$ cat config.mk
export PLATFORM = asap7
export DESIGN_NAME = food_map_port_ctrl
export DESIGN_NICKNAME = d
export VERILOG_FILES = /design/src/rtl/food_map_port_ctrl_pkg.sv /design/src/rtl/food_row_popcount.sv /design/src/rtl/food_map_port_ctrl.sv
export SDC_FILE = /design/constraint.sdc
export NUM_CORES = 1
export LEC_CHECK = 0
export BUFFER_PORTS_ARGS = -buffer_cell BUFx2_ASAP7_75t_R
export CAP_MARGIN = 40
export CORE_MARGIN = 1.5
export CORE_UTILIZATION = 28
export CORNER = TC
export DETAILED_ROUTE_END_ITERATION = 8
export SLEW_MARGIN = 40
export SYNTH_ARGS = -nofsm -noshare
export SYNTH_HDL_FRONTEND = slang
export SYNTH_SLANG_ARGS = --single-unit
$ cat constraint.sdc
# times in ps, capacitances in fF
create_clock -name clk -period 1560 [get_ports clk]
set_input_delay 156 -clock clk [delete_from_list [all_inputs] [get_ports clk]]
set_output_delay 156 -clock clk [all_outputs]
set_load 10 [all_outputs]
$ cat src/rtl/food_map_port_ctrl_pkg.sv
// food_map_port_ctrl_pkg: food map geometry shared with the renderer and index mapping
package food_map_port_ctrl_pkg;
  localparam int ROWS = 64;
  localparam int COLS = 80;
  localparam int AW = $clog2(ROWS);
  localparam int CW = 7;
  localparam int CNTW = 13;
endpackage

$ cat src/rtl/food_row_popcount.sv
// food_row_popcount: number of pellets set in one food map row
module food_row_popcount
  import food_map_port_ctrl_pkg::*;
(
  input  logic [COLS-1:0] row,
  output logic [CNTW-1:0] cnt
);
  always_comb begin
    cnt = '0;
    for (int i = 0; i < COLS; i++) cnt = cnt + CNTW'(row[i]);
  end
endmodule

$ cat src/rtl/food_map_port_ctrl.sv
// food_map_port_ctrl: port A owner of the food map, arbitrating level refill against pellet eats
module food_map_port_ctrl
  import food_map_port_ctrl_pkg::*;
(
  input  logic            clk,
  input  logic            rst,
  input  logic            refill_req,
  output logic            refill_busy,
  output logic            refill_done,
  input  logic            eat_req,
  input  logic [CW-1:0]   eat_x,
  input  logic [AW-1:0]   eat_y,
  output logic            eat_ack,
  output logic            eat_hit,
  output logic [AW-1:0]   rom_addr,
  input  logic [COLS-1:0] rom_data,
  output logic [AW-1:0]   ram_addra,
  output logic            ram_wea,
  output logic [COLS-1:0] ram_dina,
  input  logic [COLS-1:0] ram_douta,
  output logic [CNTW-1:0] food_left,
  output logic            level_clear
);
  typedef enum logic [2:0] {IDLE, EAT_RD, EAT_CHK, EAT_WR, REF_RUN, REF_LAST} state_t;
  state_t state, state_n;
  logic [CW-1:0] ex, ex_n;
  logic pend, pend_n, loaded, loaded_n, busy_n, done_n, ack_n, hit_n, wea_n, clear_n, hit;
  logic [AW-1:0] rom_addr_n, addra_n;
  logic [COLS-1:0] dina_n;
  logic [CNTW-1:0] left_n, pc;
  food_row_popcount u_pc (.row(rom_data), .cnt(pc));
  always_comb begin
    state_n = state;
    ex_n = ex;
    pend_n = pend | (refill_req & (state == EAT_RD || state == EAT_CHK || state == EAT_WR));
    loaded_n = loaded;
    busy_n = refill_busy;
    done_n = 1'b0;
    ack_n = 1'b0;
    hit_n = 1'b0;
    wea_n = 1'b0;
    rom_addr_n = rom_addr;
    addra_n = ram_addra;
    dina_n = ram_dina;
    left_n = food_left;
    hit = (ex < CW'(COLS)) && ram_douta[ex];
    case (state)
      IDLE:
        if (refill_req || pend) begin
          state_n = REF_RUN;
          pend_n = 1'b0;
          busy_n = 1'b1;
          left_n = '0;
          rom_addr_n = '0;
        end else if (eat_req) begin
          state_n = EAT_RD;
          ex_n = eat_x;
          addra_n = eat_y;
        end
      EAT_RD: state_n = EAT_CHK;
      EAT_CHK: begin
        state_n = EAT_WR;
        ack_n = 1'b1;
        hit_n = hit;
        wea_n = hit;
        dina_n = ram_douta & ~(COLS'(1) << ex);
        left_n = (hit && food_left != '0) ? food_left - 1'b1 : food_left;
      end
      EAT_WR: state_n = IDLE;
      // rom_data lags rom_addr by one cycle, so the row being written is rom_addr-1
      REF_RUN: begin
        state_n = (rom_addr == AW'(ROWS - 1)) ? REF_LAST : REF_RUN;
        rom_addr_n = (rom_addr == AW'(ROWS - 1)) ? rom_addr : rom_addr + 1'b1;
        if (rom_addr != '0) begin
          wea_n = 1'b1;
          addra_n = rom_addr - 1'b1;
          dina_n = rom_data;
          left_n = food_left + pc;
        end
      end
      REF_LAST: begin
        state_n = IDLE;
        wea_n = 1'b1;
        addra_n = rom_addr;
        dina_n = rom_data;
        left_n = food_left + pc;
        done_n = 1'b1;
        busy_n = 1'b0;
        loaded_n = 1'b1;
      end
      default: state_n = IDLE;
    endcase
    clear_n = loaded_n && left_n == '0 && !busy_n;
  end
  always_ff @(posedge clk) begin
    if (rst) begin
      state <= IDLE;
      ex <= '0;
      pend <= 1'b0;
      loaded <= 1'b0;
      refill_busy <= 1'b0;
      refill_done <= 1'b0;
      eat_ack <= 1'b0;
      eat_hit <= 1'b0;
      rom_addr <= '0;
      ram_addra <= '0;
      ram_wea <= 1'b0;
      ram_dina <= '0;
      food_left <= '0;
      level_clear <= 1'b0;
    end else begin
      state <= state_n;
      ex <= ex_n;
      pend <= pend_n;
      loaded <= loaded_n;
      refill_busy <= busy_n;
      refill_done <= done_n;
      eat_ack <= ack_n;
      eat_hit <= hit_n;
      rom_addr <= rom_addr_n;
      ram_addra <= addra_n;
      ram_wea <= wea_n;
      ram_dina <= dina_n;
      food_left <= left_n;
      level_clear <= clear_n;
    end
  end
endmodule

$ cat asap7_excerpts/config.mk
# Excerpt of asap7/config.mk
# A value set with ?= is a default, which the design's own settings replace.
export DONT_USE_CELLS          = *x1p*_ASAP7* *xp*_ASAP7*
export DONT_USE_CELLS          += SDF* ICG*
export MIN_ROUTING_LAYER       ?= M2
export MIN_CLK_ROUTING_LAYER   ?= M4
export MAX_ROUTING_LAYER       ?= M7
$ cat asap7_excerpts/tech.lef
# Excerpt of asap7/lef/asap7_tech_1x_201209.lef
LAYER M1
  TYPE ROUTING ;
  DIRECTION VERTICAL ;
  PITCH 0.036 ;
  WIDTH 0.018 ;
END M1
LAYER M2
  TYPE ROUTING ;
  DIRECTION HORIZONTAL ;
  WIDTH 0.018 ;
  PITCH 0.045 0.036 ;
END M2
LAYER M3
  TYPE ROUTING ;
  DIRECTION VERTICAL ;
  PITCH 0.036 ;
  WIDTH 0.018 ;
END M3
LAYER M4
  TYPE ROUTING ;
  DIRECTION HORIZONTAL ;
  PITCH 0.048 ;
  WIDTH 0.024 ;
END M4
LAYER M5
  TYPE ROUTING ;
  DIRECTION VERTICAL ;
  PITCH 0.048 ;
  WIDTH 0.024 ;
END M5
LAYER M6
  TYPE ROUTING ;
  DIRECTION HORIZONTAL ;
  PITCH 0.064 ;
  WIDTH 0.032 ;
END M6
LAYER M7
  TYPE ROUTING ;
  DIRECTION VERTICAL ;
  PITCH 0.064 ;
  WIDTH 0.032 ;
  TYPE ROUTING ;
  DIRECTION VERTICAL ;
END M7
# Excerpt of asap7/lef/asap7sc7p5t_28_R_1x_220121a.lef
SITE asap7sc7p5t
  CLASS CORE ;
  SIZE 0.054 BY 0.270 ;
END asap7sc7p5t
$ cat asap7_excerpts/setRC.tcl
# Excerpt of asap7/setRC.tcl
# kohm/um and fF/um, for estimates until the routed wires are extracted.
set_layer_rc -layer M2 -resistance 4.62311E-02 -capacitance 1.84542E-01
set_layer_rc -layer M3 -resistance 3.63251E-02 -capacitance 1.53955E-01
set_layer_rc -layer M4 -resistance 2.03083E-02 -capacitance 1.89434E-01
set_layer_rc -layer M5 -resistance 1.93005E-02 -capacitance 1.71593E-01
set_layer_rc -layer M6 -resistance 1.18619E-02 -capacitance 1.76146E-01
set_layer_rc -layer M7 -resistance 1.25311E-02 -capacitance 1.47030E-01
set_wire_rc -signal -resistance 3.23151E-02 -capacitance 1.73323E-01
set_wire_rc -clock -resistance 5.13971E-02 -capacitance 1.44549E-01
$ cat asap7_excerpts/cells.lib
/* Excerpt of the cell library that the flow read, with its values unchanged. It holds, for a
   selection of cell families, the type with the most instances after synthesis (run 1). It also
   covers part of the worst setup path after layout (run 1). Delay tables are given for some arcs of
   that path. Where several tables fit an arc's edges, the slowest sets its delay; tables that set
   no delay on this path are left out. Further tables are examples, with their first few index
   points only. Units and nominal conditions, the same in each file, are given once. Everything else
   is left out. */
/* asap7/lib/NLDM/asap7sc7p5t_AO_RVT_TT_nldm_211120.lib.gz */
library (asap7sc7p5t_AO_RVT_TT_nldm_211120) {
  delay_model : table_lookup;
  capacitive_load_unit (1,ff);
  leakage_power_unit : "1pW";
  time_unit : "1ps";
  voltage_unit : "1V";
  input_threshold_pct_fall : 50;
  input_threshold_pct_rise : 50;
  nom_temperature : 25;
  nom_voltage : 0.7;
  output_threshold_pct_fall : 50;
  output_threshold_pct_rise : 50;
  slew_lower_threshold_pct_fall : 10;
  slew_lower_threshold_pct_rise : 10;
  slew_upper_threshold_pct_fall : 90;
  slew_upper_threshold_pct_rise : 90;
  operating_conditions (PVT_0P7V_25C) {
    process : 1;
    temperature : 25;
    voltage : 0.7;
  }
  lu_table_template (delay_template_7x7_x1) {
    variable_1 : input_net_transition;
    variable_2 : total_output_net_capacitance;
  }
  cell (AO21x1_ASAP7_75t_R) {
    area : 0.08748;
    leakage_power () {
      value : 121.333;
    }
    pin (Y) {
      direction : output;
      function : "(A1 * A2) + (B)";
      max_capacitance : 46.08;
    }
    pin (A1) {
      direction : input;
      capacitance : 0.556025;
    }
    pin (A2) {
      direction : input;
      capacitance : 0.57002;
    }
    pin (B) {
      direction : input;
      capacitance : 0.570737;
    }
  }
  cell (AO32x1_ASAP7_75t_R) {
    area : 0.11664;
    pin (Y) {
      direction : output;
      function : "(A1 * A2 * A3) + (B1 * B2)";
      max_capacitance : 46.08;
      timing () {
        related_pin : "B1";
        timing_sense : positive_unate;
        timing_type : combinational;
        when : "(A1 * A2 * !A3 * B2)";
        cell_rise (delay_template_7x7_x1) {
          index_1 ("5, 10, 20, 40, 80, 160, 320");
          index_2 ("0.72, 1.44, 2.88, 5.76, 11.52, 23.04, 46.08");
          values ( \
            "22.8149, 26.7738, 33.4418, 45.3879, 68.2993, 113.722, 204.447", \
            "24.3975, 28.3548, 35.023, 46.9816, 69.9003, 115.316, 206.045", \
            "27.4928, 31.416, 38.1013, 50.0674, 72.9911, 118.434, 209.165", \
            "33.0769, 37.0781, 43.7982, 55.8024, 78.7495, 124.196, 214.93", \
            "40.7469, 44.8893, 51.7971, 64.0527, 87.1666, 132.56, 223.269", \
            "51.1374, 55.6037, 62.7377, 75.0763, 98.302, 144.04, 234.783", \
            "64.6468, 69.7932, 77.6064, 90.3568, 113.556, 159.222, 250.264" \
          );
        }
      }
    }
    pin (A1) {
      direction : input;
      capacitance : 0.502399;
    }
    pin (A2) {
      direction : input;
      capacitance : 0.416872;
    }
    pin (A3) {
      direction : input;
      capacitance : 0.465327;
    }
    pin (B1) {
      direction : input;
      capacitance : 0.443051;
    }
    pin (B2) {
      direction : input;
      capacitance : 0.401133;
    }
  }
}
/* asap7/lib/NLDM/asap7sc7p5t_INVBUF_RVT_TT_nldm_220122.lib.gz */
library (asap7sc7p5t_INVBUF_RVT_TT_nldm_211120) {
  cell (INVx1_ASAP7_75t_R) {
    area : 0.04374;
    leakage_power () {
      value : 51.1588;
    }
    pin (Y) {
      direction : output;
      function : "!A";
      max_capacitance : 46.08;
    }
    pin (A) {
      direction : input;
      capacitance : 0.619928;
    }
  }
}
/* asap7/lib/NLDM/asap7sc7p5t_OA_RVT_TT_nldm_211120.lib.gz */
library (asap7sc7p5t_OA_RVT_TT_nldm_211120) {
  power_lut_template (power_template_7x7_x1) {
    variable_1 : input_transition_time;
    variable_2 : total_output_net_capacitance;
  }
  cell (OA211x2_ASAP7_75t_R) {
    area : 0.11664;
    leakage_power () {
      value : 158.446;
    }
    pin (Y) {
      direction : output;
      function : "(A1 * B * C) + (A2 * B * C)";
      max_capacitance : 92.16;
      internal_power () {
        related_pin : "C";
        when : "(!A1 * A2 * B)";
        rise_power (power_template_7x7_x1) {
          index_1 ("5, 10");
          index_2 ("1.44, 2.88");
          values ( \
            "0.182451, 0.188444", \
            "0.18054, 0.186668" \
          );
        }
      }
    }
    pin (A1) {
      direction : input;
      capacitance : 0.488092;
    }
    pin (A2) {
      direction : input;
      capacitance : 0.516908;
    }
    pin (B) {
      direction : input;
      capacitance : 0.393812;
    }
    pin (C) {
      direction : input;
      capacitance : 0.404454;
    }
  }
}
/* asap7/lib/NLDM/asap7sc7p5t_SIMPLE_RVT_TT_nldm_211120.lib.gz */
library (asap7sc7p5t_SIMPLE_RVT_TT_nldm_211120) {
  lu_table_template (delay_template_7x7_x1) {
    variable_1 : input_net_transition;
    variable_2 : total_output_net_capacitance;
  }
  cell (FAx1_ASAP7_75t_R) {
    area : 0.20412;
    pin (CON) {
      direction : output;
      function : "(!A * !B) + (!A * !CI) + (!B * !CI)";
      max_capacitance : 46.08;
    }
    pin (SN) {
      direction : output;
      function : "(A * B * !CI) + (A * !B * CI) + (!A * B * CI) + (!A * !B * !CI)";
      max_capacitance : 46.08;
      timing () {
        related_pin : "CON";
        timing_sense : negative_unate;
        timing_type : combinational_rise;
        when : "(!A * !B * CI)";
        cell_rise (delay_template_7x7_x1) {
          index_1 ("5, 10, 20, 40, 80, 160, 320");
          index_2 ("0.72, 1.44, 2.88, 5.76, 11.52, 23.04, 46.08");
          values ( \
            "11.3629, 15.6546, 24.1002, 40.8407, 74.2294, 140.948, 274.355", \
            "13.0573, 17.3881, 25.8742, 42.6323, 76.0433, 142.76, 276.17", \
            "16.4957, 20.8847, 29.4125, 46.2346, 79.7015, 146.428, 279.796", \
            "21.7195, 27.3014, 36.4748, 53.2985, 86.8538, 153.598, 286.905", \
            "28.6751, 36.5068, 48.7636, 67.9296, 101.257, 168.126, 301.116", \
            "38.0815, 48.506, 65.2343, 91.3944, 130.421, 197.487, 330.008", \
            "50.9761, 65.1134, 87.426, 123.191, 176.527, 255.725, 386.726" \
          );
        }
      }
    }
    pin (A) {
      direction : input;
      capacitance : 1.82696;
    }
    pin (B) {
      direction : input;
      capacitance : 1.99671;
    }
    pin (CI) {
      direction : input;
      capacitance : 1.49446;
    }
  }
  cell (NAND2x1_ASAP7_75t_R) {
    area : 0.08748;
    leakage_power () {
      value : 91.2355;
    }
    pin (Y) {
      direction : output;
      function : "(!A) + (!B)";
      max_capacitance : 46.08;
    }
    pin (A) {
      direction : input;
      capacitance : 0.990183;
    }
    pin (B) {
      direction : input;
      capacitance : 0.990331;
    }
  }
  cell (XNOR2x2_ASAP7_75t_R) {
    area : 0.16038;
    pin (Y) {
      direction : output;
      function : "(A * B) + (!A * !B)";
      max_capacitance : 92.16;
      timing () {
        related_pin : "B";
        timing_sense : negative_unate;
        timing_type : combinational;
        when : "!A";
        cell_fall (delay_template_7x7_x1) {
          index_1 ("5, 10, 20, 40, 80, 160, 320");
          index_2 ("1.44, 2.88, 5.76, 11.52, 23.04, 46.08, 92.16");
          values ( \
            "34.1295, 37.7838, 43.7251, 54.0229, 73.1925, 110.789, 185.707", \
            "35.6131, 39.2336, 45.1802, 55.4651, 74.6497, 112.252, 187.178", \
            "38.2382, 41.883, 47.8217, 58.1077, 77.2829, 114.908, 189.825", \
            "42.1618, 45.8018, 51.7357, 62.0223, 81.1895, 118.785, 193.701", \
            "47.7911, 51.4048, 57.3205, 67.564, 86.7248, 124.338, 199.27", \
            "55.7011, 59.3283, 65.2642, 75.5284, 94.6766, 132.29, 207.137", \
            "66.5066, 70.1011, 76.0546, 86.3914, 105.582, 143.169, 218.006" \
          );
        }
      }
    }
    pin (A) {
      direction : input;
      capacitance : 0.972655;
    }
    pin (B) {
      direction : input;
      capacitance : 0.940348;
    }
  }
}
Word-level counts from Yosys, hierarchy flattened --
Index checks and enable logic that the tools add are counted.
Word-level totals: logic and storage cells 166, output and inout port bits 111, input bits 177, register bits after elaboration 123
Operators by class: $lt $le $gt $ge 2, reductions and logical operators 20, bitwise operators 6, add/sub/neg operators 83, eq/ne operators 12, shift operators 1, muxes and demuxes 28
Operators with widths (number):
- 13-bit by 1-bit adder with 13-bit output | 78
- 80-bit case mux with 3 select lines | 1
- 80-bit AND | 1
- 80-bit two-way mux | 1
- 80-bit NOT | 1
- 1-bit by 7-bit left shift with 80-bit output, first input constant | 1
- 13-bit case mux with 4 select lines | 1
- 13-bit two-way mux | 3
- 6-bit two-way mux | 5
- 6-bit case mux with 3 select lines | 1
- 13-bit adder | 1
- 13-bit zero test | 1
- 13-bit nonzero test | 1
- 13-bit by 1-bit subtractor with 13-bit output, second input constant | 1
- 3-bit case mux with 4 select lines | 1
- 6-bit case mux with 2 select lines | 1
- 2-bit inequality test, second input constant | 5
- 1-bit two-way mux | 9
- 7-bit by 8-bit < comparator with 1-bit output, second input constant | 1
- 1-bit binary-select mux with 7-bit select | 1
- 7-bit < comparator, second input constant | 1
- 6-bit by 1-bit adder with 6-bit output, second input constant | 1
- 3-bit by 2-bit equality test with 1-bit output, second input constant | 2
- 3-bit equality test, second input constant | 2
- 22 further kinds | 31

Longest topological paths before layout --
Gate-level depths: netlist (run 1).
word-level depth 85, mapped depth 30, mapped depth without buffers 30

Cells and area by module --
From an unflattened synthesis (run 1), not the netlist that was laid out.
Unflattened totals: cells, all modules 1352, area, all modules 152.594 sq um
Modules (own cells, without submodules):
- food_map_port_ctrl | cells an instance 1105, area each 126.671 sq um, instances 1
- food_row_popcount | cells an instance 247, area each 25.923 sq um, instances 1

Worst setup path after synthesis (run 1) --
Ideal clock, no wire load.
path type input to register, start input rom_data[0], end register level_clear, stages 28, slack 383.8 ps, setup time 20.1 ps, buffers on the path 0, arrival time 1156.1 ps, cells stage by stage XOR2x2 FAx1 FAx1 INVx1 FAx1 INVx1 FAx1 INVx1 FAx1 INVx1 FAx1 INVx1 FAx1 INVx1 FAx1 NAND2x1 FAx1 FAx1 MAJx2 OA211x2 OAI22x1 AO32x1 XNOR2x2 XNOR2x2 OA22x2 AND5x2 AND5x1 AND3x2
Between the ends: longest elaborated chain between the ends 85
Ends and longest elaborated chain:
- start: declaration | RTL line food_map_port_ctrl.sv:16 | input logic [COLS-1:0] rom_data,
- 1-bit by 1-bit adder with 2-bit output * | RTL line food_row_popcount.sv:10 | for (int i = 0; i < COLS; i++) cnt = cnt + CNTW'(row[i]);
- 13-bit by 1-bit adder with 13-bit output * (78 in a row) | RTL line food_row_popcount.sv:10
- 13-bit adder * | RTL line food_map_port_ctrl.sv:78, food_map_port_ctrl.sv:86
- 13-bit two-way mux | RTL line food_map_port_ctrl.sv:74 | if (rom_addr != '0) begin
- 13-bit case mux with 4 select lines * | RTL line food_map_port_ctrl.sv:47 | case (state)
- 13-bit zero test * | RTL line food_map_port_ctrl.sv:93 | clear_n = loaded_n && left_n == '0 && !busy_n;
- 1-bit logical AND * (2 in a row) | RTL line food_map_port_ctrl.sv:93
- end signal: assignment | RTL line food_map_port_ctrl.sv:125 | level_clear <= clear_n;
- end: declaration | RTL line food_map_port_ctrl.sv:22 | output logic level_clear
Mark *: on every way between the ends. The rest lies on a longest branch, timed or not. A chain may end at the register's enable or synchronous reset.

Worst setup path after layout (run 1) --
Same ends and word-level chain as after synthesis.

Use of the excerpt's cells after synthesis (run 1) --
Instances and area:
- INVx1 | number 271, total area 11.854 sq um
- OA211x2 | number 194, total area 22.628 sq um
- AO21x1 | number 129, total area 11.285 sq um
- NAND2x1 | number 125, total area 10.935 sq um
- FAx1 | number 72, total area 14.697 sq um
- XNOR2x2 | number 28, total area 4.491 sq um
- AO32x1 | number 9, total area 1.050 sq um
- types not in the excerpt (45) | number 516, total area 76.997 sq um
- all cells | number 1344, total area 153.936 sq um

Slew, load and delay along the final worst setup path (run 1) --
With extracted wires. A load is pins plus wire; the timer also models wire resistance, so a delay can differ from the table's value at that load.
Start of the path: path type input to register, arrival at the input port 156.0 ps
Arcs:
- BUFx2 | arc A->Y, edges fall->fall, wire delay to the input 0.1 ps, input transition 0.2 ps, load capacitance 3.35 fF, cell delay 20.6 ps, output arrival 176.7 ps
- XOR2x2 | arc B->Y, edges fall->rise, wire delay to the input 0.2 ps, input transition 16.3 ps, load capacitance 1.53 fF, cell delay 36.7 ps, output arrival 213.6 ps
- FAx1 | arc CI->SN, edges rise->fall, wire delay to the input 0.1 ps, input transition 13.0 ps, load capacitance 3.60 fF, cell delay 90.6 ps, output arrival 304.3 ps
- FAx1 | arc B->CON, edges fall->rise, wire delay to the input 1.2 ps, input transition 109.4 ps, load capacitance 1.96 fF, cell delay 59.9 ps, output arrival 365.3 ps
- FAx1 | arc CON->SN, edges rise->fall, wire delay to the input 0.0 ps, input transition 72.0 ps, load capacitance 0.69 fF, cell delay 22.4 ps, output arrival 387.7 ps
- INVx1 | arc A->Y, edges fall->rise, wire delay to the input 0.0 ps, input transition 34.3 ps, load capacitance 2.28 fF, cell delay 23.2 ps, output arrival 410.9 ps
- FAx1 | arc B->CON, edges rise->fall, wire delay to the input 0.2 ps, input transition 28.5 ps, load capacitance 1.91 fF, cell delay 30.2 ps, output arrival 441.4 ps
- FAx1 | arc CON->SN, edges fall->rise, wire delay to the input 0.0 ps, input transition 46.5 ps, load capacitance 0.71 fF, cell delay 22.8 ps, output arrival 464.1 ps
- INVx1 | arc A->Y, edges rise->fall, wire delay to the input 0.0 ps, input transition 42.0 ps, load capacitance 2.07 fF, cell delay 21.1 ps, output arrival 485.2 ps
- FAx1 | arc B->CON, edges fall->rise, wire delay to the input 0.1 ps, input transition 24.3 ps, load capacitance 1.89 fF, cell delay 36.0 ps, output arrival 521.3 ps
- FAx1 | arc CON->SN, edges rise->fall, wire delay to the input 0.0 ps, input transition 52.7 ps, load capacitance 0.68 fF, cell delay 19.7 ps, output arrival 541.0 ps
- INVx1 | arc A->Y, edges fall->rise, wire delay to the input 0.0 ps, input transition 26.1 ps, load capacitance 2.04 fF, cell delay 19.5 ps, output arrival 560.6 ps
- (+11 left out)
- FAx1 | arc CI->CON, edges fall->rise, wire delay to the input 0.1 ps, input transition 25.9 ps, load capacitance 2.33 fF, cell delay 37.9 ps, output arrival 909.0 ps
- FAx1 | arc CI->CON, edges rise->fall, wire delay to the input 0.2 ps, input transition 66.9 ps, load capacitance 2.02 fF, cell delay 39.9 ps, output arrival 949.1 ps
- MAJx2 | arc C->Y, edges fall->fall, wire delay to the input 0.2 ps, input transition 48.3 ps, load capacitance 2.40 fF, cell delay 40.8 ps, output arrival 990.0 ps
- OA211x2 | arc A2->Y, edges fall->fall, wire delay to the input 0.2 ps, input transition 18.8 ps, load capacitance 1.13 fF, cell delay 34.6 ps, output arrival 1024.8 ps
- OAI22x1 | arc B1->Y, edges fall->rise, wire delay to the input 0.1 ps, input transition 14.2 ps, load capacitance 0.65 fF, cell delay 14.3 ps, output arrival 1039.2 ps
- AO32x1 | arc B1->Y, edges rise->rise, wire delay to the input 0.1 ps, input transition 28.0 ps, load capacitance 2.75 fF, cell delay 39.6 ps, output arrival 1078.8 ps
- XNOR2x2 | arc B->Y, edges rise->fall, wire delay to the input 0.4 ps, input transition 31.4 ps, load capacitance 0.97 fF, cell delay 39.2 ps, output arrival 1118.5 ps
- XNOR2x2 | arc B->Y, edges fall->rise, wire delay to the input 0.1 ps, input transition 10.2 ps, load capacitance 0.71 fF, cell delay 28.1 ps, output arrival 1146.7 ps
- OA22x2 | arc B1->Y, edges rise->rise, wire delay to the input 0.1 ps, input transition 9.3 ps, load capacitance 2.10 fF, cell delay 25.1 ps, output arrival 1171.8 ps
- AND5x2 | arc C->Y, edges rise->rise, wire delay to the input 0.1 ps, input transition 16.1 ps, load capacitance 1.14 fF, cell delay 39.8 ps, output arrival 1211.8 ps
- AND5x1 | arc E->Y, edges rise->rise, wire delay to the input 0.2 ps, input transition 15.6 ps, load capacitance 0.60 fF, cell delay 41.4 ps, output arrival 1253.4 ps
- AND3x2 | arc B->Y, edges rise->rise, wire delay to the input 0.0 ps, input transition 15.8 ps, load capacitance 0.66 fF, cell delay 28.1 ps, output arrival 1281.6 ps
At the end point: arrival time 1281.6 ps, data required time 1622.0 ps, slack 340.4 ps

==> results.json, run 1 <==
{
  "outcome": "finished, final reports clean",
  "grt_max_degree": 84,
  "io_buffers": 287,
  "drv_cap": 0,
  "finalHoldViolCount": 0,
  "worstPathMaxFanout": 4,
  "startpoint_type": "input pin",
  "seq_area_frac_synth_pct": 23.30,
  "critPathCaptureType": "register",
  "finalSetupViolations": 0,
  "wl_m3_mm": 2.313,
  "synth_cells": 1344,
  "synth_ff_type": "DFFHQNx1",
  "synth_top_area_cell": "DFFHQNx1",
  "dp_hpwl_mm": 4.565,
  "cts_setup_buffers": 0,
  "fin_crit_ps": 1220,
  "netlist_top_cells_area": "DFFHQNx1 (23%), OA211x2 (15%), FAx1 (9.5%)",
  "finalNonFillerCells": 1761,
  "clock_sinks": 123,
  "dp.cells": 1727,
  "rr_endpoint": "level_clear$_SDFF_PP0_",
  "clk_latency_ps": 82,
  "syn-num-nets": 1593,
  "cp.required_ps": 1622,
  "holdPathEnd": "ram_addra[4]$_SDFFE_PP0P_",
  "ctsLongestPathBuffers": 2,
  "ys_ff_latch": 123,
  "grt.total_usage_pct": 9.401,
  "fp-row-count": 86,
  "grt_pass1_vias": 12345,
  "r2r-start": "food_left[1]$_SDFF_PP0_",
  "r2r_slack_ps": 536,
  "ant_nets": 0,
  "rsz0062_at_grt": "no",
  "initial_core_util_pct": 28.35,
  "grt_pass1_wl_mm": 7.858,
  "slowest_stage": "FAx1",
  "syn_avg_cell_area_um2": 0.1145,
  "cts_resized": 0,
  "synth_warnings": 1,
  "worstPathArrival_ps": 1282,
  "p_leak_nw": 158.0,
  "max_slew_margin_pct": 35.52,
  "die_h_um": 26.45,
  "vias": 13625,
  "min_path_cells": 1,
  "worstHoldStart": "ram_addra[4]$_SDFFE_PP0P_",
  "core_um2": 542.9,
  "hold_buffers": 0,
  "dr_wl_m4_um": 826,
  "fin_util_pct": 33.81,
  "synthArstFlopShare_pct": 0,
  "synth_top_area_share_pct": 23.30,
  "synth.distinct_cells": 52,
  "post_drt_via_cell_ratio": 7.737,
  "max-vdd-ir-drop_mv": 10.53,
  "drive_gt1_share_pct": 43.68,
  "drc": 0,
  "cts_root_buf": "BUFx8",
  "wl_mm": 5.613,
  "cts_tree": "done",
  "slowest_delay_ps": 91,
  "hold_ws_ps": 58.11,
  "dieArea_um2": 699.4,
  "globalplace.congestion": 0.6292,
  "overflow": 0,
  "max_clock_freq_ghz": 0.8200,
  "fillers": 2656,
  "syn2layout_area_growth_pct": 19.26,
  "slew_viol_final": 0,
  "final_nets": 1827,
  "antenna_cells": 0,
  "r2r_cells": 26,
  "io_pins": 288,
  "tightest_slew_ps": 206.3,
  "cpMostUsedCell": "FAx1",
  "synth_area_um2": 153.9,
  "period_share_pct": 78.18,
  "worstSetupPathType": "input pin to register",
  "routedWlPerCell_um": 3.187,
  "cts_made_buffers": 17,
  "firstDrtPassIters": 4,
  "hp-class": "register to register",
  "p_per_area_nw_per_um2": 6457,
  "htreeDepth": 4,
  "tns_ps": 0,
  "fp.dieW_um": 26.45,
  "drt_iter0_drc": 273,
  "fin_skew_ps": 9.185,
  "cts.clk_slew.worst_paths_ps": 11,
  "wl_m2_mm": 2.049
}
[logic make-up (layout without fill, tap and decap cells)]
group	Yosys count	after routing	synth area share, %
AO/OA/AOI/OAI	413	413	29.96
adder cells (fa/ha/maj)	77	77	9.973
buffers and inverters	366	611	13.17
XOR/XNOR	41	41	4.272
AND/OR/NAND/NOR	324	324	19.33
flip-flops	123	123	23.30
[registers in the layout, summed over array words and instances (netlist names)]
name,cells
ram_addra,6
eat_hit,1
eat_ack,1
pend,1
refill_done,1
ex,7
refill_busy,1
rom_addr,6
state,3
loaded,1
food_left,13
level_clear,1
ram_dina,80
ram_wea,1
[layout by cell type (no fill, tap or decap), types with 4 or more instances in the layout]
cell type,count
BUFx10,7
MAJx2,5
OR4x1,16
BUFx2,289
OR2x2,14
BUFx3,6
BUFx4f,4
OA21x2,23
XOR2x2,13
AND2x2,47
OA22x2,6
NOR2x1,31
OR3x1,23
OA211x2,194
AND3x1,37
AO31x2,4
FAx1,72
INVx1,270
XNOR2x2,28
BUFx16f,21
OR5x1,4
AOI211x1,5
OAI21x1,12
AO221x1,8
AO32x1,9
AO21x1,128
AND4x1,8
DFFHQNx1,122
AOI21x1,10
AND5x1,5
NAND2x1,125
[final cells by class]
cell class	count	area (um2)	area share (%)
inverters	274	12.13	6.607
multi-input cells	855	97.82	53.28
clock inverters	1	0.07290	0.03971
flip-flops and latches	123	35.88	19.54
repair buffers	307	24.98	13.60
well taps	172	5.016	2.732
clock buffers	29	7.698	4.193
[per-layer routing]
layer  GRT usage (%)  vias up
M1                 -     4832
M2             20.79     7496
M3             16.07     1111
M4             5.138      184
M5             4.681        2
M6                 0        0
M7                 0        -
[where the power goes]
group          switching [W]  internal, W  total (W)
sequential         0.0000120     0.000117   0.000129
clock              0.0000459     0.000103   0.000149
combinational       0.000490     0.000417   0.000907
total               0.000548     0.000637    0.00119
[per-stage QoR]
stage,total power (W),setup slack [ps],cell area [um2]
after floorplan,0.0009139,383.8,153.9
after global placement,0.001014,276.6,172.3
after detailed placement,0.001027,264.3,175.0
after CTS,0.001182,349.5,182.7
after global routing,0.001228,314.3,183.6
final,0.001186,340.4,183.6
[worst max path at each step]
| stage | end | from | slack [ps] | cells past startpoint |
|---|---|---|---|---|
| after global routing | level_clear$_SDFF_PP0_ | rom_data[0] | 314 | 29 |
| after global placement | level_clear$_SDFF_PP0_ | rom_data[0] | 277 | 29 |
| final | level_clear$_SDFF_PP0_ | rom_data[0] | 340 | 29 |
| after floorplan | level_clear$_SDFF_PP0_ | rom_data[0] | 384 | 28 |
| after CTS | level_clear$_SDFF_PP0_ | rom_data[0] | 349 | 29 |
| after detailed placement | level_clear$_SDFF_PP0_ | rom_data[0] | 264 | 29 |
[critical path: cells and delay by family]
| family | cells | cell delay, ps |
|---|---|---|
| adder cells (fa/ha/maj) | 11 | 626 |
| buffers and inverters | 7 | 147 |
| AND/OR/NAND/NOR | 4 | 130 |
| AO/OA/AOI/OAI | 4 | 114 |
| XOR/XNOR | 3 | 104 |
[cells in the mapped netlist (5+ instances only)]
cell / number
AND4x1: 8
OA211x2: 194
AO221x1: 8
AO32x1: 9
MAJx2: 5
AO21x1: 129
AND5x1: 5
OR3x1: 23
XNOR2x2: 28
OAI21x1: 12
NOR2x1: 31
BUFx2: 74
OA22x2: 6
OR4x1: 16
AOI21x1: 10
NAND2x1: 125
OA21x2: 23
OR2x2: 14
XOR2x2: 13
FAx1: 72
AND3x1: 37
AND2x2: 47
INVx1: 271
DFFHQNx1: 123
AOI211x1: 5
BUFx6f: 9
No activity file was read; power rests on OpenSTA's default activity.
==> inputs of run 2 (changes only) <==
- ABC_AREA: not set -> 1
- clock period: 1560 -> 1227 ps (I/O delays scaled with it)
==> results.json, run 2 <==
{
  "cpMostUsedCell": "FAx1",
  "wl_mm": 6.053,
  "clk_latency_ps": 81,
  "clock_sinks": 123,
  "synthTopCellsByCount": "INVx1 (324), AO21x1 (189), DFFHQNx1 (123)",
  "hp-class": "input pin to register",
  "r2r_slack_ps": 281,
  "grt_pass1_vias": 13209,
  "cts_resized": 0,
  "dieArea_um2": 750.2,
  "ant_nets": 0,
  "dp_hpwl_mm": 5.077,
  "worstPathArrival_ps": 1149,
  "io_pins": 288,
  "tns_ps": 0,
  "synth.distinct_cells": 43,
  "cp.required_ps": 1294,
  "reg.largest.list": "ram_dina (80), food_left (13), ex (7)",
  "synth_warnings": 1,
  "synthArstFlopShare_pct": 0,
  "wl_m3_mm": 2.882,
  "worstPathMaxFanout": 3,
  "final_nets": 1999,
  "largest_reg_flops": 80,
  "slowest_delay_ps": 72,
  "multiInputGateArea_um2": 108.4,
  "hold_buffers": 0,
  "drv_cap": 0,
  "seq_area_frac_synth_pct": 21.53,
  "routedWlPerCell_um": 3.118,
  "drt_iter0_drc": 268,
  "max_clock_freq_ghz": 0.9249,
  "firstDrtPassIters": 4,
  "r2r_cells": 28,
  "syn-num-nets": 1762,
  "fin_skew_ps": 7.090,
  "startpoint_type": "input pin",
  "slowest_stage": "FAx1",
  "slew_viol_final": 0,
  "synth_cells": 1513,
  "syn2layout_area_growth_pct": 17.47,
  "rsz0062_at_grt": "no",
  "dp.cells": 1907,
  "max_slew_margin_pct": 38.79,
  "grt.total_usage_pct": 9.546,
  "syn_avg_cell_area_um2": 0.1101,
  "antenna_cells": 0,
  "worstHoldStart": "eat_x[0]",
  "critPathCaptureType": "register",
  "rr_endpoint": "level_clear$_SDFF_PP0_",
  "grt_pass1_wl_mm": 8.605,
  "stdcell_area_um2": 195.7,
  "overflow": 0,
  "max-vdd-ir-drop_mv": 8.895,
  "min_path_cells": 2,
  "fp-row-count": 89,
  "dr_wl_m4_um": 846,
  "period_share_pct": 88.12,
  "final_cell_mix": "INVx1 (320), BUFx2 (289), AO21x1 (188)",
  "post_drt_via_cell_ratio": 7.368,
  "drive_gt1_share_pct": 31.99,
  "grt_max_degree": 63,
  "ctsLongestPathBuffers": 2,
  "holdPathEnd": "ex[0]$_SDFFE_PP0P_",
  "final_common_cell": "INVx1",
  "synth_area_um2": 166.6,
  "fp.dieW_um": 27.39,
  "synth_top_area_share_pct": 21.53,
  "drc": 0,
  "globalplace.congestion": 0.5928,
  "htreeDepth": 4,
  "synth_ff_type": "DFFHQNx1",
  "tightest_slew_ps": 195.9,
  "ff_latch_area_um2": 35.90,
  "worstSetupPathType": "input pin to register",
  "synth_most_common_cell": "INVx1",
  "initial_core_util_pct": 28.46,
  "finalNonFillerCells": 1941,
  "vias": 14302,
  "ys_ff_latch": 123,
  "placed_area_um2": 187.6,
  "p_leak_nw": 163.4,
  "cts_setup_buffers": 0,
  "wl_m2_mm": 2.011,
  "cts.clk_slew.worst_paths_ps": 13,
  "cts_made_buffers": 17,
  "cts_root_buf": "BUFx8",
  "fin_util_pct": 33.43,
  "netlist_top_cells_area": "DFFHQNx1 (22%), AO21x1 (9.9%), FAx1 (8.8%)",
  "cts_tree": "done",
  "finalHoldViolCount": 0,
  "r2r-start": "food_left[1]$_SDFF_PP0_",
  "top_register": "ram_dina",
  "io_buffers": 287,
  "finalSetupViolations": 0,
  "fillers": 2896,
  "outcome": "finished, final reports clean",
  "core_um2": 585.2,
  "fin_crit_ps": 1081,
  "die_h_um": 27.39,
  "synth_top_area_cell": "DFFHQNx1",
  "p_per_area_nw_per_um2": 7373
}
-- run 2: cell count changes in the layout (fill, tap and decap cells not counted), moves of 14 or more --
cell and delta:
XNOR2x2 -25, NAND2x2 +15, OR4x1 -15, NOR2x1 +44
AND2x2 -14, NAND2x1 -40, XOR2x2 +24, OA211x2 -168
OA21x2 +55, AND3x1 +49, AO21x1 +60, OAI21x1 +70
INVx1 +50, AOI21x1 +105
-- run 2: critical path: cells and delay by family --
kind,cells,cell delay (ps)
xor gates and xnor gates,2,71
and+or+nand+nor,7,129
AOI/OAI and AO/OA,5,107
adders and majority gates,10,546
buffers and inverters,8,168
-- run 2: worst max path at each step --
stage / startpoint / end / slack, ps / cells past startpoint
2_1_floorplan: rom_data[0] / level_clear$_SDFF_PP0_ / 171 / 31
3_5_place_dp: rom_data[0] / level_clear$_SDFF_PP0_ / 69 / 32
4_1_cts: rom_data[0] / level_clear$_SDFF_PP0_ / 145 / 32
6_report: rom_data[0] / level_clear$_SDFF_PP0_ / 146 / 32
3_3_place_gp: rom_data[0] / level_clear$_SDFF_PP0_ / 75 / 32
5_1_grt: rom_data[0] / level_clear$_SDFF_PP0_ / 89 / 32
-- run 2: cell type report --
type / instances / area share [%]
multi-input combinational: 968 / 55.38
inverter: 335 / 7.683
clock inverter: 6 / 0.2534
sequential: 123 / 18.35
clock buffer: 26 / 3.666
tap: 178 / 2.653
timing repair buffer: 305 / 12.02
-- run 2: routing by layer --
metal / share of wire [%] / global-route usage (%)
M6: 0 / 0
M7: 0 / 0
M2: 33 / 19.30
M3: 48 / 19.26
M5: 5.2 / 3.114
M4: 14 / 4.913
-- run 2: cells by family (layout without fill, tap and decap cells) --
group | Yosys count | after routing | synth area share [%]
DFF | 123 | 123 | 21.53
xor gates and xnor gates | 41 | 41 | 3.957
AOI/OAI and AO/OA | 512 | 512 | 32.20
buffers and inverters | 422 | 672 | 13.42
adders and majority gates | 73 | 73 | 8.902
and+or+nand+nor | 342 | 342 | 19.98
-- run 2: metrics by stage --
step | power [W] | worst slack [ps] | hold slack, ps
final | 0.001443 | 145.8 | 64.38
after global routing | 0.001499 | 89.07 | 60.73
after CTS | 0.001446 | 144.7 | 60.81
after detailed placement | 0.001260 | 69.12 | 65.67
after global placement | 0.001246 | 75.35 | 65.36
after floorplan | 0.001134 | 170.5 | 63.48
-- run 2: report_power, final --
part,switching (W),total (W),leakage [nW],internal [W]
Combinational,0.000620,0.00108,124,0.000457
Sequential,0.0000164,0.000178,27.7,0.000161
Clock,0.0000622,0.000187,11.7,0.000125
Total,0.000699,0.00144,163,0.000744
==> inputs of run 3 (changes only) <==
==> constraint.sdc (replaced) <==
# times in ps, capacitances in fF
create_clock -name clk -period 1020 [get_ports clk]
set_input_delay 102 -clock clk [delete_from_list [all_inputs] [get_ports clk]]
set_output_delay 102 -clock clk [all_outputs]
set_load 5 [all_outputs]
==> results.json, run 3 (synthesized netlist as in run 2, its figures left out) <==
{
  "outcome": "finished, final reports clean",
  "worstPathMaxFanout": 3,
  "globalplace.congestion": 0.6261,
  "clk_latency_ps": 82,
  "syn2layout_area_growth_pct": 20.63,
  "drv_cap": 0,
  "hold_ws_ps": 44.93,
  "p_per_area_nw_per_um2": 9056,
  "io_buffers": 287,
  "slowest_stage": "FAx1",
  "grt_max_degree": 66,
  "drt_iter0_drc": 262,
  "startpoint_type": "input pin",
  "fillers": 2929,
  "cts_tree": "done",
  "vias": 14391,
  "max_slew_margin_pct": 44.05,
  "post_drt_via_cell_ratio": 7.254,
  "reg.largest.list": "ram_dina (80), food_left (13), ex (7)",
  "hp-class": "input pin to register",
  "io_pins": 288,
  "top_register": "ram_dina",
  "overflow": 0,
  "cp_num_buf_inv": 8,
  "path_delay_family": "adder cells",
  "dp_hpwl_mm": 5.116,
  "ctsLongestPathBuffers": 2,
  "drc": 0,
  "fp.dieW_um": 27.39,
  "finalHoldViolCount": 0,
  "routedWlPerCell_um": 3.067,
  "dieArea_um2": 750.2,
  "finalSetupViolations": 0,
  "slowest_delay_ps": 75,
  "cts_made_buffers": 17,
  "total_power_w": 0.001820,
  "cpMostUsedCell": "FAx1",
  "cts_root_buf": "BUFx8",
  "final_common_cell": "INVx1",
  "hold_buffers": 0,
  "grt_pass1_vias": 13279,
  "fin_crit_ps": 1003,
  "drive_gt1_share_pct": 34.05,
  "firstDrtPassIters": 4,
  "critPathCaptureType": "register",
  "worstHoldStart": "eat_x[1]",
  "tightest_slew_ps": 179.0,
  "max_clock_freq_ghz": 0.9972,
  "cp.required_ps": 1087,
  "antenna_cells": 0,
  "period_share_pct": 98.31,
  "clock_sinks": 123,
  "fin_skew_ps": 8.346,
  "rsz0062_at_grt": "yes",
  "die_h_um": 27.39,
  "htreeDepth": 4,
  "wl_mm": 6.084,
  "r2r-start": "food_left[1]$_SDFF_PP0_",
  "worst_slack_ps": 17.22,
  "largest_reg_flops": 80,
  "grt_pass1_wl_mm": 8.663,
  "tns_ps": 0,
  "cts.clk_slew.worst_paths_ps": 13,
  "crit_start": "rom_data[32]",
  "max-vdd-ir-drop_mv": 9.905,
  "initial_core_util_pct": 28.46,
  "wl_m2_mm": 2.090,
  "worstSetupPathType": "input pin to register",
  "wl_m3_mm": 2.899,
  "core_um2": 585.2,
  "fp-row-count": 89,
  "grt.total_usage_pct": 9.598,
  "final_cell_mix": "INVx1 (312), BUFx2 (280), AO21x1 (188)",
  "place_ws_ps": -63.26,
  "worstPathArrival_ps": 1070,
  "final_nets": 2042,
  "slew_viol_final": 0,
  "p_leak_nw": 171.3,
  "ant_nets": 0,
  "dr_wl_m4_um": 792
}
-- run 3: cell count changes in the layout (fill, tap and decap cells not counted), moves of 2 or more --
cell | before | now
BUFx10 | 5 | 2
BUFx12f | 1 | 3
BUFx16f | 17 | 19
BUFx2 | 289 | 280
BUFx3 | 8 | 53
BUFx4f | 4 | 6
BUFx6f | 3 | 5
INVx1 | 320 | 312
INVx2 | 9 | 12
INVx3 | 7 | 10
-- run 3: layout make-up --
class	instances	area [um2]	area share [%]
inverters	335	15.27	7.597
clock inverters	6	0.4957	0.2467
flip-flops and latches	123	35.90	17.87
repair buffers	348	28.40	14.14
clock buffers	26	7.319	3.643
multi-input cells	968	108.4	53.93
well taps	178	5.190	2.583
-- run 3: repair_timing --
item | CTS | global route
setup buffers | 0 | 5
setup endpoints to repair | 0 | 2
resized for setup | 0 | 35
hold endpoints to repair | 0 | 0
-- run 3: worst reg2reg max path: cells and delay by family (launching register included) --
family	cells	stage delay (ps)
adders and majority gates	8	379
AOI/OAI and AO/OA	5	101
xor gates and xnor gates	3	132
DFF	1	92
buffers and inverters	6	129
and+or+nand+nor	6	99
-- run 3: path summary, 6_finish.rpt --
path	slack, ps	endpoint	depth (start not counted)
worst max-delay path	17	level_clear$_SDFF_PP0_	31
worst min-delay path	45	ex[1]$_SDFFE_PP0P_	2
worst max register to register	80	level_clear$_SDFF_PP0_	28
worst min register to register	67	ram_dina[4]$_SDFFE_PP0P_	2
-- run 3: power breakdown --
part / internal, W / switching (W)
Combinational: 0.000643 / 0.000732
Clock: 0.000154 / 0.0000761
Sequential: 0.000194 / 0.0000208
Total: 0.000991 / 0.000829
-- run 3: through the flow --
stage                     instance area (um2)  utilization (%)  instances
after global routing                    200.9            34.33       1984
after global placement                  189.1            32.32       1934
after CTS                               198.5            33.91       1974
final                                   200.9            34.33       1984
after detailed placement                190.7            32.58       1942
after floorplan                         166.6                -       1513
-- run 3: layer usage --
| layer | vias up | global-route usage [%] | share of wire, % |
|---|---|---|---|
| M4 | 237 | 4.776 | 13 |
| M6 | 0 | 0 | 0 |
| M3 | 1058 | 19.20 | 48 |
| M2 | 7864 | 19.83 | 34 |
| M5 | 2 | 3.046 | 5.0 |
| M7 | - | 0 | 0 |
| M1 | 5230 | - | - |
